`src/rtl/shapool_sequencer_if.sv`:
```
// ---------------------------------------------------------------------------
// shapool_sequencer_if
//
// Signal bundle between the IO/host side and the shapool job sequencer,
// including the hash-core facing lines.
//
//   start        host -> seq  launch a job
//   halt         host -> seq  external stop
//   nonce_start  host -> seq  per-device range selector
//   core_success core -> seq  hash result meets difficulty
//   core_en      seq -> core  advance hash pipeline
//   core_clear   seq -> core  one-cycle pipeline flush
//   core_nonce   seq -> core  nonce presented to core
//   result_nonce seq -> host  winning nonce (valid when found)
//   busy/done/found/exhausted seq -> host status
//
// Modports: master = host/core side, slave = sequencer.
// ---------------------------------------------------------------------------
interface shapool_sequencer_if #(
    parameter int NONCE_START_WIDTH = 8,
    parameter int CW                = 30
) ();
    logic                         start;
    logic                         halt;
    logic [NONCE_START_WIDTH-1:0] nonce_start;
    logic                         core_success;
    logic                         core_en;
    logic                         core_clear;
    logic [CW-1:0]                core_nonce;
    logic [CW-1:0]                result_nonce;
    logic                         busy;
    logic                         done;
    logic                         found;
    logic                         exhausted;

    modport master (
        output start, halt, nonce_start, core_success,
        input  core_en, core_clear, core_nonce, result_nonce,
               busy, done, found, exhausted
    );

    modport slave (
        input  start, halt, nonce_start, core_success,
        output core_en, core_clear, core_nonce, result_nonce,
               busy, done, found, exhausted
    );
endinterface

```
`src/rtl/shapool_sequencer.sv`:
```
// ---------------------------------------------------------------------------
// shapool_sequencer
//
// Job sequencer for the shapool hash core. On start it flushes the pipeline,
// issues this device's nonce range one nonce per cycle, ignores results until
// the pipeline has filled, then tracks which nonce each core_success belongs
// to. Stops on success, range exhaustion or external halt and reports the
// exact winning nonce.
//
// Ports:
//   clk      clock
//   reset_n  synchronous, active-low reset
//   bus      shapool_sequencer_if.slave (job control, core lines, status)
// ---------------------------------------------------------------------------
module shapool_sequencer #(
    parameter int NONCE_WIDTH       = 32,
    parameter int POOL_SIZE_LOG2    = 2,
    parameter int NONCE_START_WIDTH = 8,
    parameter int PIPE_LATENCY      = 128
) (
    input  logic                   clk,
    input  logic                   reset_n,
    shapool_sequencer_if.slave     bus
);
    localparam int CW = NONCE_WIDTH - POOL_SIZE_LOG2;
    localparam int LW = CW - NONCE_START_WIDTH;
    localparam int FW = $clog2(PIPE_LATENCY + 1);

    typedef enum logic [2:0] {
        IDLE,
        LOAD,
        FILL,
        RUN,
        FOUND,
        EXHAUSTED,
        HALTED
    } state_t;

    state_t        state_reg,  state_next;
    logic [CW-1:0] issue_reg,  issue_next;
    logic [CW-1:0] check_reg,  check_next;
    logic [FW-1:0] fill_reg,   fill_next;
    logic [CW-1:0] result_reg, result_next;

    logic [CW-1:0] load_base;
    logic [CW-1:0] issue_inc;
    logic [CW-1:0] run_base;

    assign load_base = {bus.nonce_start, {LW{1'b0}}};

    // Issue counter holds on the last nonce of the range so the core never
    // sees a neighbouring device's nonces.
    assign issue_inc = (&issue_reg[LW-1:0]) ? issue_reg : issue_reg + 1'b1;

    // The issue counter never leaves the range, so its upper field is the
    // range selector captured in LOAD; no separate base register is needed.
    assign run_base = {issue_reg[CW-1:LW], {LW{1'b0}}};

    always_ff @(posedge clk) begin
        if (!reset_n) begin
            state_reg  <= IDLE;
            issue_reg  <= '0;
            check_reg  <= '0;
            fill_reg   <= '0;
            result_reg <= '0;
        end else begin
            state_reg  <= state_next;
            issue_reg  <= issue_next;
            check_reg  <= check_next;
            fill_reg   <= fill_next;
            result_reg <= result_next;
        end
    end

    always_comb begin
        state_next  = state_reg;
        issue_next  = issue_reg;
        check_next  = check_reg;
        fill_next   = fill_reg;
        result_next = result_reg;

        case (state_reg)
            IDLE: begin
                if (bus.start) begin
                    state_next  = LOAD;
                    result_next = '0;
                end
            end
            LOAD: begin
                issue_next = load_base;
                fill_next  = '0;
                state_next = FILL;
            end
            FILL: begin
                issue_next = issue_inc;
                fill_next  = fill_reg + 1'b1;
                if (bus.halt) begin
                    state_next = HALTED;
                end else if (fill_reg == FW'(PIPE_LATENCY - 1)) begin
                    state_next = RUN;
                    check_next = run_base;
                end
            end
            RUN: begin
                issue_next = issue_inc;
                check_next = check_reg + 1'b1;
                // Success outranks halt and exhaustion: a hit on the last
                // nonce still reports FOUND.
                if (bus.core_success) begin
                    state_next  = FOUND;
                    result_next = check_reg;
                end else if (bus.halt) begin
                    state_next = HALTED;
                end else if (&check_reg[LW-1:0]) begin
                    state_next = EXHAUSTED;
                end
            end
            FOUND, EXHAUSTED, HALTED: begin
                if (bus.start) begin
                    state_next  = LOAD;
                    result_next = '0;
                end
            end
            default: begin
                state_next = IDLE;
            end
        endcase
    end

    // All outputs are decoded from registered state/counters only.
    assign bus.core_en      = (state_reg == FILL) || (state_reg == RUN);
    assign bus.core_clear   = (state_reg == LOAD);
    assign bus.core_nonce   = issue_reg;
    assign bus.result_nonce = result_reg;
    assign bus.busy         = (state_reg == LOAD) || (state_reg == FILL) ||
                              (state_reg == RUN);
    assign bus.done         = (state_reg == FOUND) || (state_reg == EXHAUSTED) ||
                              (state_reg == HALTED);
    assign bus.found        = (state_reg == FOUND);
    assign bus.exhausted    = (state_reg == EXHAUSTED);

endmodule

```
`src/flat_wrapper.sv`:
```
// flat-port wrapper written by rule: the top's interface ports become plain ports
module shapool_sequencer_flat 
#(
    parameter int NONCE_WIDTH       = 32,
    parameter int POOL_SIZE_LOG2    = 2,
    parameter int NONCE_START_WIDTH = 8,
    parameter int PIPE_LATENCY      = 128
)
  (clk, reset_n, bus_start, bus_halt, bus_nonce_start, bus_core_success, bus_core_en, bus_core_clear, bus_core_nonce, bus_result_nonce, bus_busy, bus_done, bus_found, bus_exhausted);
  shapool_sequencer_if #(.NONCE_START_WIDTH(NONCE_START_WIDTH), .CW((NONCE_WIDTH - POOL_SIZE_LOG2))) bus_i ();
  input  logic clk;
  input  logic reset_n;
  input wire logic [$bits(bus_i.start)-1:0] bus_start;
  input wire logic [$bits(bus_i.halt)-1:0] bus_halt;
  input wire logic [$bits(bus_i.nonce_start)-1:0] bus_nonce_start;
  input wire logic [$bits(bus_i.core_success)-1:0] bus_core_success;
  output wire logic [$bits(bus_i.core_en)-1:0] bus_core_en;
  output wire logic [$bits(bus_i.core_clear)-1:0] bus_core_clear;
  output wire logic [$bits(bus_i.core_nonce)-1:0] bus_core_nonce;
  output wire logic [$bits(bus_i.result_nonce)-1:0] bus_result_nonce;
  output wire logic [$bits(bus_i.busy)-1:0] bus_busy;
  output wire logic [$bits(bus_i.done)-1:0] bus_done;
  output wire logic [$bits(bus_i.found)-1:0] bus_found;
  output wire logic [$bits(bus_i.exhausted)-1:0] bus_exhausted;
  assign bus_i.start = bus_start;
  assign bus_i.halt = bus_halt;
  assign bus_i.nonce_start = bus_nonce_start;
  assign bus_i.core_success = bus_core_success;
  assign bus_core_en = bus_i.core_en;
  assign bus_core_clear = bus_i.core_clear;
  assign bus_core_nonce = bus_i.core_nonce;
  assign bus_result_nonce = bus_i.result_nonce;
  assign bus_busy = bus_i.busy;
  assign bus_done = bus_i.done;
  assign bus_found = bus_i.found;
  assign bus_exhausted = bus_i.exhausted;
  shapool_sequencer #(.NONCE_WIDTH(NONCE_WIDTH), .POOL_SIZE_LOG2(POOL_SIZE_LOG2), .NONCE_START_WIDTH(NONCE_START_WIDTH), .PIPE_LATENCY(PIPE_LATENCY)) u_core (.clk(clk), .reset_n(reset_n), .bus(bus_i));
endmodule
```
`config.mk`:
```
export PLATFORM = ihp-sg13g2
export DESIGN_NAME = shapool_sequencer_flat
export DESIGN_NICKNAME = d
export VERILOG_FILES = /design/src/rtl/shapool_sequencer_if.sv /design/src/rtl/shapool_sequencer.sv /design/src/flat_wrapper.sv
export SDC_FILE = /design/constraint.sdc
export NUM_CORES = 1
export LEC_CHECK = 0
export BUFFER_PORTS_ARGS = -buffer_cell sg13g2_buf_2
export CAP_MARGIN = 25
export CORE_AREA = 20 20 183 186
export CTS_CLUSTER_DIAMETER = 80
export CTS_CLUSTER_SIZE = 5
export DETAILED_ROUTE_END_ITERATION = 7
export DIE_AREA = 0 0 203 206
export GPL_TIMING_DRIVEN = 0
export PLACE_DENSITY = 0.65
export SLEW_MARGIN = 5
export SYNTH_ARGS = -nofsm -noshare
export SYNTH_HDL_FRONTEND = slang
export SYNTH_SLANG_ARGS = --single-unit
```
`constraint.sdc`:
```
create_clock -name clk -period 1.7 [get_ports clk]
set_clock_uncertainty 0.2 [all_clocks]
set_input_delay 0.255 -clock clk [delete_from_list [all_inputs] [get_ports clk]]
set_output_delay 0.255 -clock clk [all_outputs]
set_load 0.1 [all_outputs]
```
==> out/results.ini, run 1 <==
[timing]
hold_violations = 0
finalCriticalPeriod_ns = 1.63
setup_violations = 0
fin_crit_sh = 0.959
fin_ws_ns = 0.0694
worst_pin_slew_ns = 0.297
rsz0062_at_grt = false
clock.fmax_ghz = 0.613
slew_violations = 0
max-slew-margin-rel = 0.882
drv_fanout = 1
whs_ns = 0.0299

[worst_hold_path]
min_path_cells = 4
holdPathEnd = u_core.state_reg[0]
hp-class = in -> reg
min_from = bus_core_success

[routing]
top_layer = Metal4
wl_metal3_mm = 10.8
routed_via_density = 5.82
route.detailed.drc = 0
ant_nets = 0
drtIter0Drc = 321
wl_per_cell_um = 26.2
dr.pass1.iters = 4
wl_metal4_um = 723
routed-via-count = 5481
wirelength_mm = 24.7
wl_metal2_mm = 13.2

[pwr]
p_leak_nw = 875
swShare = 0.274
internal_power_mw = 5.65
seqPwrFrac = 0.438
p_comb_frac = 0.279
clkPwrFrac = 0.282
p_switching_mw = 2.14
power_density_nw_per_um2 = 575
ir_drop_uv = 9070

[clock_tree]
cts_sinks = 101
cts_tree = done
htreeDepth = 4
clockBufferDepth = 2
cts_buffers = 17
clk_latency_ns = 0.30
path_clk_slew_ns = 0.03
root_buffer = buf_8

[floorplanning]
io_pins = 79
die_width_um = 203
nWellTaps = 0
die_y_um = 206
rows = 43
dieArea_um2 = 41800
coreArea_um2 = 26400
initial_core_util = 0.394

[logic_synthesis]
yosysSeqAreaShare = 0.475
synth_area_leaders = dfrbpq_1, a21oi_1, nand2_1
yosysUniqueCellTypes = 37
syn_inst = 667
synth_ff_type = dfrbpq_1
yosys.area.top_type = dfrbpq_1
synth-seq-cells = 101
syn_area_per_cell_um2 = 15.6
netlist.area_leader.share = 0.475
syn_area_um2 = 10400
yosys_warnings = 1

[placed_design]
port_buffers = 76
dp_cells = 881
place_ws_ns = -0.369
hpwl_mm = 19.0
place_congestion = 0.519
post_dp_cell_area_um2 = 12100

[grt]
grt_pass1_wl_mm = 38.0
grtUsageTotal = 0.0798
antenna_found_initial = 0
grt_overflow = 0
first_global_vias = 5544
grt_max_degree = 17

[worst_setup_path]
crit_path_end_kind = flip-flop
cp.required_ns = 1.67
critPathKind = reg -> reg
r2r_cells = 10
cp_max_fo = 8
worstReg2RegStart = u_core.state_reg[2]
cp-start-kind = flip-flop
r2r_end = u_core.bus.result_nonce[23]
crit_arrival_ns = 1.60
r2r_slack_ns = 0.07

[final_layout]
fin_nets = 942
design_area_um2 = 13500
antenna_cells = 0
syn_to_final_growth_pct = 30.1
drive_above_1_share = 0.203
fillers = 1565
finalNonFillerCells = 942

[run_status]
outcome = finished, violations left
violations = fanout limit

[job]
drv_cap = 0

-- final cells by class --
| type | count | area [um2] | area share |
|---|---|---|---|
| Multi-Input combinational cell | 477 | 4690 | 0.346 |
| Timing Repair Buffer | 144 | 1450 | 0.107 |
| Buffer | 58 | 682 | 0.0504 |
| Sequential cell | 101 | 4970 | 0.367 |
| Clock buffer | 21 | 778 | 0.0575 |
| Tie cell | 101 | 733 | 0.0541 |
| Inverter | 29 | 178 | 0.0131 |
| Clock inverter | 11 | 59.9 | 0.00442 |
-- layout by cell type (no fill, tap or decap), types with 12 or more instances in the layout --
cell / n
and3_1: 16
nand4_1: 23
nand2_1: 70
tiehi: 101
o21ai_1: 52
buf_16: 20
dfrbpq_2: 14
inv_1: 37
nor2_1: 53
buf_2: 103
buf_4: 13
and2_1: 13
dfrbpq_1: 87
mux2_1: 14
nand3_1: 43
buf_1: 68
nor3_1: 15
a21oi_1: 85
a21oi_2: 12
-- logic make-up (layout without fill, tap and decap cells) --
group,Yosys count,in the layout,synth area share
compound gates,172,172,0.162
xor+xnor,2,2,0.00279
buf+inv,88,263,0.0774
flops,101,101,0.475
mux,14,14,0.0244
other cells,1,101,0.000697
simple gates,289,289,0.257
-- routing by layer --
| layer | vias to the layer above | track usage |
|---|---|---|
| Metal3 | 129 | 0.124 |
| Metal1 | 2855 | - |
| Metal4 | 0 | 0.000427 |
| Metal5 | - | 0 |
| Metal2 | 2497 | 0.205 |
-- cells in the mapped netlist, types with 4 or more instances --
cell / number
a21o_1: 9
a21oi_1: 87
a21oi_2: 10
a221oi_1: 4
a22oi_1: 10
and2_1: 13
and3_1: 16
and4_1: 8
buf_1: 31
buf_2: 15
buf_4: 7
buf_8: 4
dfrbpq_1: 101
inv_1: 29
mux2_1: 14
nand2_1: 71
nand2b_1: 6
nand3_1: 43
nand3b_1: 11
nand4_1: 23
nor2_1: 54
nor2b_1: 4
nor3_1: 17
o21ai_1: 52
or4_1: 4
-- repair_timing --
action                                  in CTS  in global routing
endpoints found under the setup margin      88                 68
hold buffers                                 8                  0
hold endpoints to repair                     8                  0
setup buffers                                9                 13
gates resized for setup                     34                 25
pin swaps                                    6                  6
-- metrics by stage --
stage | utilization | power (mW) | setup TNS (ns)
floorplan | - | 4.72 | 0
global placement | 0.449 | 5.15 | 0
detailed placement | 0.459 | 5.27 | -17.25
CTS | 0.503 | 7.69 | 0
global route | 0.512 | 8.08 | 0
finish | 0.512 | 7.79 | 0
-- worst max path at each step --
stage | end | start | slack (ns) | cells past startpoint
floorplan | u_core.bus.core_nonce[20] | u_core.bus.core_nonce[3] | 0.02 | 8
global placement | bus_core_clear | u_core.state_reg[2] | 0.03 | 7
detailed placement | u_core.bus.result_nonce[23] | u_core.state_reg[1] | -0.37 | 10
CTS | u_core.bus.result_nonce[18] | u_core.state_reg[0] | 0.01 | 9
global route | u_core.state_reg[1] | u_core.state_reg[1] | 0.002 | 9
finish | u_core.bus.result_nonce[23] | u_core.state_reg[2] | 0.07 | 10
-- worst max-delay path, cell delays in order, from the launching register on --
cell	delay [ns]
dfrbpq_2	0.18
buf_8	0.08
nand2b_1	0.11
buf_1	0.11
nor2_2	0.09
buf_2	0.12
buf_4	0.13
buf_2	0.11
buf_2	0.14
nand3_1	0.13
a21oi_1	0.09
-- power by group through the flow --
stage	registers (mW)	logic, mW	clock network (mW)
after CTS	3.41	2.03	2.24
after detailed placement	3.44	1.83	0
after global routing	3.42	2.32	2.34
final	3.41	2.18	2.20
after floorplan	3.60	1.13	0
after global placement	3.44	1.71	0
Power figures use the tool's default switching activity.
==> run 2: changes to the inputs <==
Settings changed: SETUP_SLACK_MARGIN set to 0.2.
==> run 2 against run 1 <==
- the run ends with fanout limit, setup timing unresolved
- critical path depth is 1 higher
- clock-buffer cell count stayed put
- worst hold slack worse by 0.0022 ns
- die area stayed put
- final area is 15% higher
- first-iteration DRC count is 24% higher
- total power is 15% higher
- routed wire length is 12% higher
- largest power group unchanged
- combinational power is 53% higher
- global-route usage is 0.40 points higher
- flip-flop and latch count stayed put
==> out/results.ini, run 2 (synthesis results as in run 1) <==
[final_layout]
design_area_um2 = 15600  ; +15%
final_cell_mix = buf_2, tiehi, buf_1, dfrbpq_1, a21oi_1
syn_to_final_growth_pct = 49.7
antenna_cells = 0  ; unchanged
drive_above_1_share = 0.302  ; +0.0997
fillers = 1394  ; -11%
finalNonFillerCells = 1035  ; +9.9%
fin_nets = 1035  ; +9.9%
final_common_cell = buf_2

[floorplanning]
initial_core_util = 0.394  ; unchanged
die_width_um = 203  ; unchanged
rows = 43  ; unchanged
coreArea_um2 = 26400  ; unchanged
dieArea_um2 = 41800  ; unchanged
io_pins = 79  ; unchanged
nWellTaps = 0  ; unchanged
die_y_um = 206  ; unchanged

[grt]
first_global_vias = 5732  ; +3.4%
antenna_found_initial = 0  ; unchanged
grt_max_degree = 17  ; unchanged
grtUsageTotal = 0.0838  ; +0.00396
grt_pass1_wl_mm = 39.9  ; +5.1%
grt_overflow = 0  ; unchanged

[placed_design]
place_ws_ns = -0.392  ; -0.0231 ns
place_congestion = 0.518  ; -0.31%
hpwl_mm = 19.1  ; +0.75%
post_dp_cell_area_um2 = 12200  ; +0.30%
dp_cells = 881  ; unchanged
port_buffers = 76  ; unchanged

[clock_tree]
cts_buffers = 17  ; unchanged
cts_tree = done
clockBufferDepth = 2  ; unchanged
cts_sinks = 101  ; unchanged
root_buffer = buf_8
path_clk_slew_ns = 0.03  ; about the same
htreeDepth = 4  ; unchanged
clk_latency_ns = 0.31  ; about the same

[worst_setup_path]
cpPeakStageDelay_ns = 0.18  ; about the same
worstReg2RegStart = u_core.state_reg[2]
critPathKind = reg -> reg
cp_common_cell = buf_8
r2r_end = u_core.check_reg[20]
path_buf_inv = 7  ; +1
cp-start-kind = flip-flop
r2r_cells = 11  ; +1
cp_max_fo = 5  ; -3
crit_arrival_ns = 1.70  ; +0.10 ns
r2r_slack_ns = -0.009  ; -0.08 ns
crit_path_end_kind = flip-flop
crit_family = buffers and inverters
cp.required_ns = 1.69  ; +0.02 ns
crit_slowest_cell = dfrbpq_2
path_cells = buf_8, buf_1, buf_2, nand3b_1, buf_2, buf_8, buf_8, buf_8, nor4_2, and3_1, mux2_1

[timing]
hold_violations = 0  ; unchanged
rsz0062_at_grt = true
slew_violations = 0  ; unchanged
fin_crit_sh = 1.01  ; +0.0463
drv_fanout = 1  ; unchanged
setup_violations = 1  ; +1
max-slew-margin-rel = 0.882  ; about the same
worst_pin_slew_ns = 0.295  ; -0.00126 ns
finalCriticalPeriod_ns = 1.71  ; +0.0787 ns
clock.fmax_ghz = 0.585  ; -4.6%
fin_ws_ns = -0.00927  ; -0.0787 ns

[run_status]
violations = fanout limit, setup timing
outcome = finished, violations left

[routing]
dr.pass1.iters = 7  ; +3
routed_via_density = 5.89  ; +1.2%
ant_nets = 0  ; unchanged
wl_per_cell_um = 26.7  ; +1.7%
route.detailed.drc = 0  ; unchanged
drtIter0Drc = 397  ; +24%
wirelength_mm = 27.6  ; +12%
routed-via-count = 6092  ; +11%

[pwr]
p_leak_nw = 800  ; -8.6%
ir_drop_uv = 7950  ; -12%
power_density_nw_per_um2 = 575  ; about the same

[job]
drv_cap = 0  ; unchanged

[worst_hold_path]
min_path_cells = 4  ; unchanged
hp-class = in -> reg
holdPathEnd = u_core.state_reg[0]
min_from = bus_core_success

[run 2: repair_timing]
| item | CTS | global route |
|---|---|---|
| setup endpoints to repair | 107 | 100 |
| resized for setup | 127 | 113 |
| endpoints found under the hold margin | 8 | 0 |
| hold buffers | 8 | 0 |
| setup buffers | 60 | 54 |
| pin swaps | 38 | 101 |
[run 2: worst register-to-register path, delay by kind of cell (launching register included)]
kind          cells  stage delay (ns)
simple gates      3             0.47
flops             1             0.18
buf+inv           7             0.59
mux               1             0.16
[run 2: worst max path at each step]
stage	start	cells past startpoint	endpoint
floorplan	u_core.bus.core_nonce[0]	9	u_core.bus.core_nonce[20]
global placement	u_core.state_reg[2]	7	bus_core_clear
detailed placement	u_core.state_reg[1]	10	u_core.bus.result_nonce[23]
CTS	u_core.state_reg[2]	8	bus_core_clear
global route	u_core.state_reg[2]	17	u_core.state_reg[0]
finish	u_core.state_reg[2]	11	u_core.check_reg[20]
[run 2: metal layers]
| layer | share of wire | track usage | up-vias | wire, um |
|---|---|---|---|---|
| Metal1 | - | - | 3042 | - |
| Metal2 | 0.53 | 0.216 | 2810 | 14600 |
| Metal3 | 0.41 | 0.128 | 236 | 11400 |
| Metal4 | 0.059 | 0.00192 | 4 | 1630 |
| Metal5 | 0.00098 | 0 | - | 27 |
[run 2: area by class of cell]
class	count	area, um2	area share
inverters	29	218	0.0140
clock buffers	21	778	0.0499
multi-input cells	477	4940	0.317
plain buffers	59	989	0.0634
flip-flops and latches	101	4990	0.320
repair buffers	236	2880	0.185
clock inverters	11	59.9	0.00384
tie cells	101	733	0.0470
[run 2: where the power goes]
part | total (mW) | internal [mW] | switching (mW)
Combinational | 3.34 | 1.71 | 1.63
Sequential | 3.42 | 3.36 | 0.0625
Clock | 2.20 | 1.46 | 0.745
Total | 8.96 | 6.53 | 2.43
[run 2: metrics by stage]
step / hold slack (ns) / power [mW] / TNS (ns) / util
4_1_cts: 0.0173 / 8.40 / 0 / 0.543
5_1_grt: 0.0566 / 9.26 / -0.395 / 0.589
3_5_place_dp: 0.0867 / 5.29 / -18.36 / 0.460
2_1_floorplan: 0.0742 / 4.74 / 0 / -
3_3_place_gp: 0.0824 / 5.16 / 0 / 0.450
6_report: 0.0276 / 8.96 / -0.00927 / 0.589
==> run 3: changes to the inputs <==
Settings changed: ABC_AREA set to 1, CORE_AREA 20 20 183 186 to 20 20 177 180, DIE_AREA 0 0 203 206 to 0 0 197 200, PLACE_DENSITY 0.65 to 0.55.
==> run 3 against run 2 <==
- the flow still finishes with violations (fanout limit, setup timing)
- worst setup slack got worse by 1.6 ns
- register-to-register slack got worse by 1.6 ns
- highest routed layer unchanged
- synthesized cell count shrank 1.6%
==> out/results.ini, run 3 <==
[placed_design]
place_congestion = 0.532  ; +2.6%
dp_cells = 865  ; -1.8%
port_buffers = 77  ; +1.3%
hpwl_mm = 17.7  ; -7.5%

[clock_tree]
cts_sinks = 101  ; unchanged
root_buffer = buf_8
cts_buffers = 17  ; unchanged
clk_latency_ns = 0.31  ; about the same
clockBufferDepth = 2  ; unchanged
cts_tree = done
htreeDepth = 4  ; unchanged
path_clk_slew_ns = 0.03  ; about the same

[logic_synthesis]
syn_area_um2 = 9670  ; -7.1%
syn_inst = 656  ; -1.6%
synthTopCellsByCount = dfrbpq_1, nor2_1, a21oi_1
yosys_warnings = 1  ; unchanged
synth_ff_type = dfrbpq_1
syn_area_per_cell_um2 = 14.7  ; -5.6%
synth_area_leaders = dfrbpq_1, a21oi_1, nor2_1
netlist.area_leader.share = 0.512  ; +0.0364
synth-seq-cells = 101  ; unchanged
yosysMostFrequentCell = dfrbpq_1
yosysUniqueCellTypes = 29  ; -22%
yosys.area.top_type = dfrbpq_1
yosysSeqAreaShare = 0.512  ; +0.0364

[pwr]
clkPwrFrac = 0.186  ; -0.060
swShare = 0.346  ; +0.0749
seqPwrFrac = 0.332  ; -0.050
p_switching_mw = 4.14  ; +70%
ir_drop_uv = 6870  ; -14%
power_density_nw_per_um2 = 715  ; +24%
p_leak_nw = 613  ; -23%
p_comb_frac = 0.482  ; +0.109
internal_power_mw = 7.82  ; +20%
finalPower_mw = 12.0  ; +34%

[timing]
hold_violations = 0  ; unchanged
drv_fanout = 1  ; unchanged
tns_ns = -53.61  ; -53.60 ns
fin_crit_sh = 1.94  ; +0.934
slew_violations = 0  ; unchanged
fin_ws_ns = -1.60  ; -1.59 ns
worst_pin_slew_ns = 0.327  ; +0.0315 ns
rsz0062_at_grt = true
finalCriticalPeriod_ns = 3.30  ; +1.59 ns
max-slew-margin-rel = 0.870  ; -0.0126
clock.fmax_ghz = 0.303  ; -48%
whs_ns = 0.0380  ; +0.0103 ns
setup_violations = 56  ; +55

[final_layout]
final_cell_mix = buf_1, buf_2, tiehi, dfrbpq_1, inv_1
finalNonFillerCells = 1186  ; +15%
antenna_cells = 0  ; unchanged
final_common_cell = buf_1
syn_to_final_growth_pct = 73.0
fillers = 1134  ; -19%
multi_input_area_um2 = 4740  ; -3.9%
drive_above_1_share = 0.339  ; +0.0365
seq_area_um2 = 4970  ; -0.47%
fin_nets = 1186  ; +15%

[floorplanning]
initial_core_util = 0.399  ; +0.00514
nWellTaps = 0  ; unchanged
io_pins = 79  ; unchanged
rows = 41  ; -4.7%
dieArea_um2 = 39400  ; -5.8%
coreArea_um2 = 24300  ; -8.3%
die_width_um = 197  ; -3.0%
die_y_um = 200  ; -2.9%

[worst_setup_path]
critPathCapture = u_core.bus.core_nonce[13]
startpoint = u_core.bus.core_nonce[1]
crit_arrival_ns = 3.28  ; +1.58 ns
cp.required_ns = 1.68  ; about the same
cpPeakStageDelay_ns = 0.19  ; about the same
cp_max_fo = 2  ; -3
crit_path_end_kind = flip-flop
r2r_end = u_core.bus.core_nonce[13]
cp-start-kind = flip-flop
crit_slowest_cell = dfrbpq_2
r2r_slack_ns = -1.60  ; -1.59 ns
cp_common_cell = buf_1
r2r_cells = 36  ; +25
worstReg2RegStart = u_core.bus.core_nonce[1]
critPathKind = reg -> reg

[grt]
antenna_found_initial = 0  ; unchanged
grtUsageTotal = 0.0920  ; +0.00819
first_global_vias = 6143  ; +7.2%
grt_overflow = 0  ; unchanged
grt_max_degree = 17  ; unchanged
grt_pass1_wl_mm = 41.2  ; +3.1%

[routing]
wl_per_cell_um = 24.6  ; -7.9%
routed_via_density = 5.53  ; -6.0%
dr.pass1.iters = 5  ; -2
wirelength_mm = 29.1  ; +5.5%
wl_metal3_mm = 11.5  ; +0.89%
top_layer = Metal5
routed-via-count = 6559  ; +7.7%
ant_nets = 0  ; unchanged
route.detailed.drc = 0  ; unchanged
wl_metal2_mm = 15.8  ; +8.6%
wl_metal4_mm = 1.81  ; +11%
drtIter0Drc = 445  ; +12%

[worst_hold_path]
min_from = bus_nonce_start[1]
hp-class = in -> reg

[run_status]
outcome = finished, violations left
violations = fanout limit, setup timing

[job]
drv_cap = 0  ; unchanged

## run 3: power groups by stage
| stage | sequential (mW) | clock (mW) | combinational, mW |
|---|---|---|---|
| after floorplan | 5.02 | 0 | 1.71 |
| after global placement | 3.99 | 0 | 3.46 |
| after detailed placement | 4.01 | 0 | 3.64 |
| after CTS | 3.97 | 2.25 | 4.48 |
| after global routing | 4.00 | 2.36 | 6.07 |
| final | 3.97 | 2.23 | 5.77 |
## run 3: repair_timing
action | in CTS | in global routing
endpoints found under the hold margin | 1 | 0
pin swaps | 63 | 68
endpoints found under the setup margin | 94 | 104
hold buffers | 1 | 0
gates resized for setup | 135 | 173
setup buffers | 237 | 51
## run 3: layout make-up
type | count | area share
sequential | 101 | 0.297
multi-input combinational | 448 | 0.283
timing repair buffer | 398 | 0.256
clock buffer | 21 | 0.0465
tie | 101 | 0.0438
buffer | 30 | 0.0364
inverter | 76 | 0.0330
clock inverter | 11 | 0.00358
## run 3: logic make-up (layout without fill, tap and decap cells)
logic type | count (synthesis) | after routing | share of synthesized area
AOI/OAI and AO/OA | 169 | 169 | 0.168
xor gates and xnor gates | 6 | 6 | 0.00901
buffers and inverters | 106 | 536 | 0.0739
DFF | 101 | 101 | 0.512
other | 1 | 101 | 0.000751
and+or+nand+nor | 273 | 273 | 0.237
## run 3: how the worst min path moves through the flow
| stage | end | slack [ns] | depth (start not counted) |
|---|---|---|---|
| floorplan | u_core.fill_reg[0] | 0.07 | 1 |
| global placement | u_core.bus.result_nonce[29] | 0.08 | 2 |
| detailed placement | u_core.bus.result_nonce[29] | 0.08 | 2 |
| CTS | u_core.bus.core_nonce[27] | 0.005 | 5 |
| global route | u_core.bus.core_nonce[23] | 0.02 | 4 |
| finish | u_core.bus.core_nonce[23] | 0.04 | 4 |
## run 3: critical path: cells and delay by family (launching register included)
family	cells	cell delay (ns)
buffers and inverters	28	2.03
and+or+nand+nor	6	0.55
AOI/OAI and AO/OA	2	0.17
DFF	1	0.19
## run 3: through the flow
step / util / area, um2 / setup WS, ns
6_report: 0.690 / 16700 / -1.60
5_1_grt: 0.690 / 16700 / -1.78
4_1_cts: 0.624 / 15100 / -1.25
3_5_place_dp: 0.484 / 11700 / -2.01
3_3_place_gp: 0.474 / 11500 / -1.31
2_1_floorplan: - / 10800 / -1.06
## run 3: per-layer routing
metal / track usage / up-vias
Metal5: 0 / -
Metal4: 0.00595 / 4
Metal3: 0.134 / 299
Metal2: 0.242 / 3010
Metal1: - / 3246
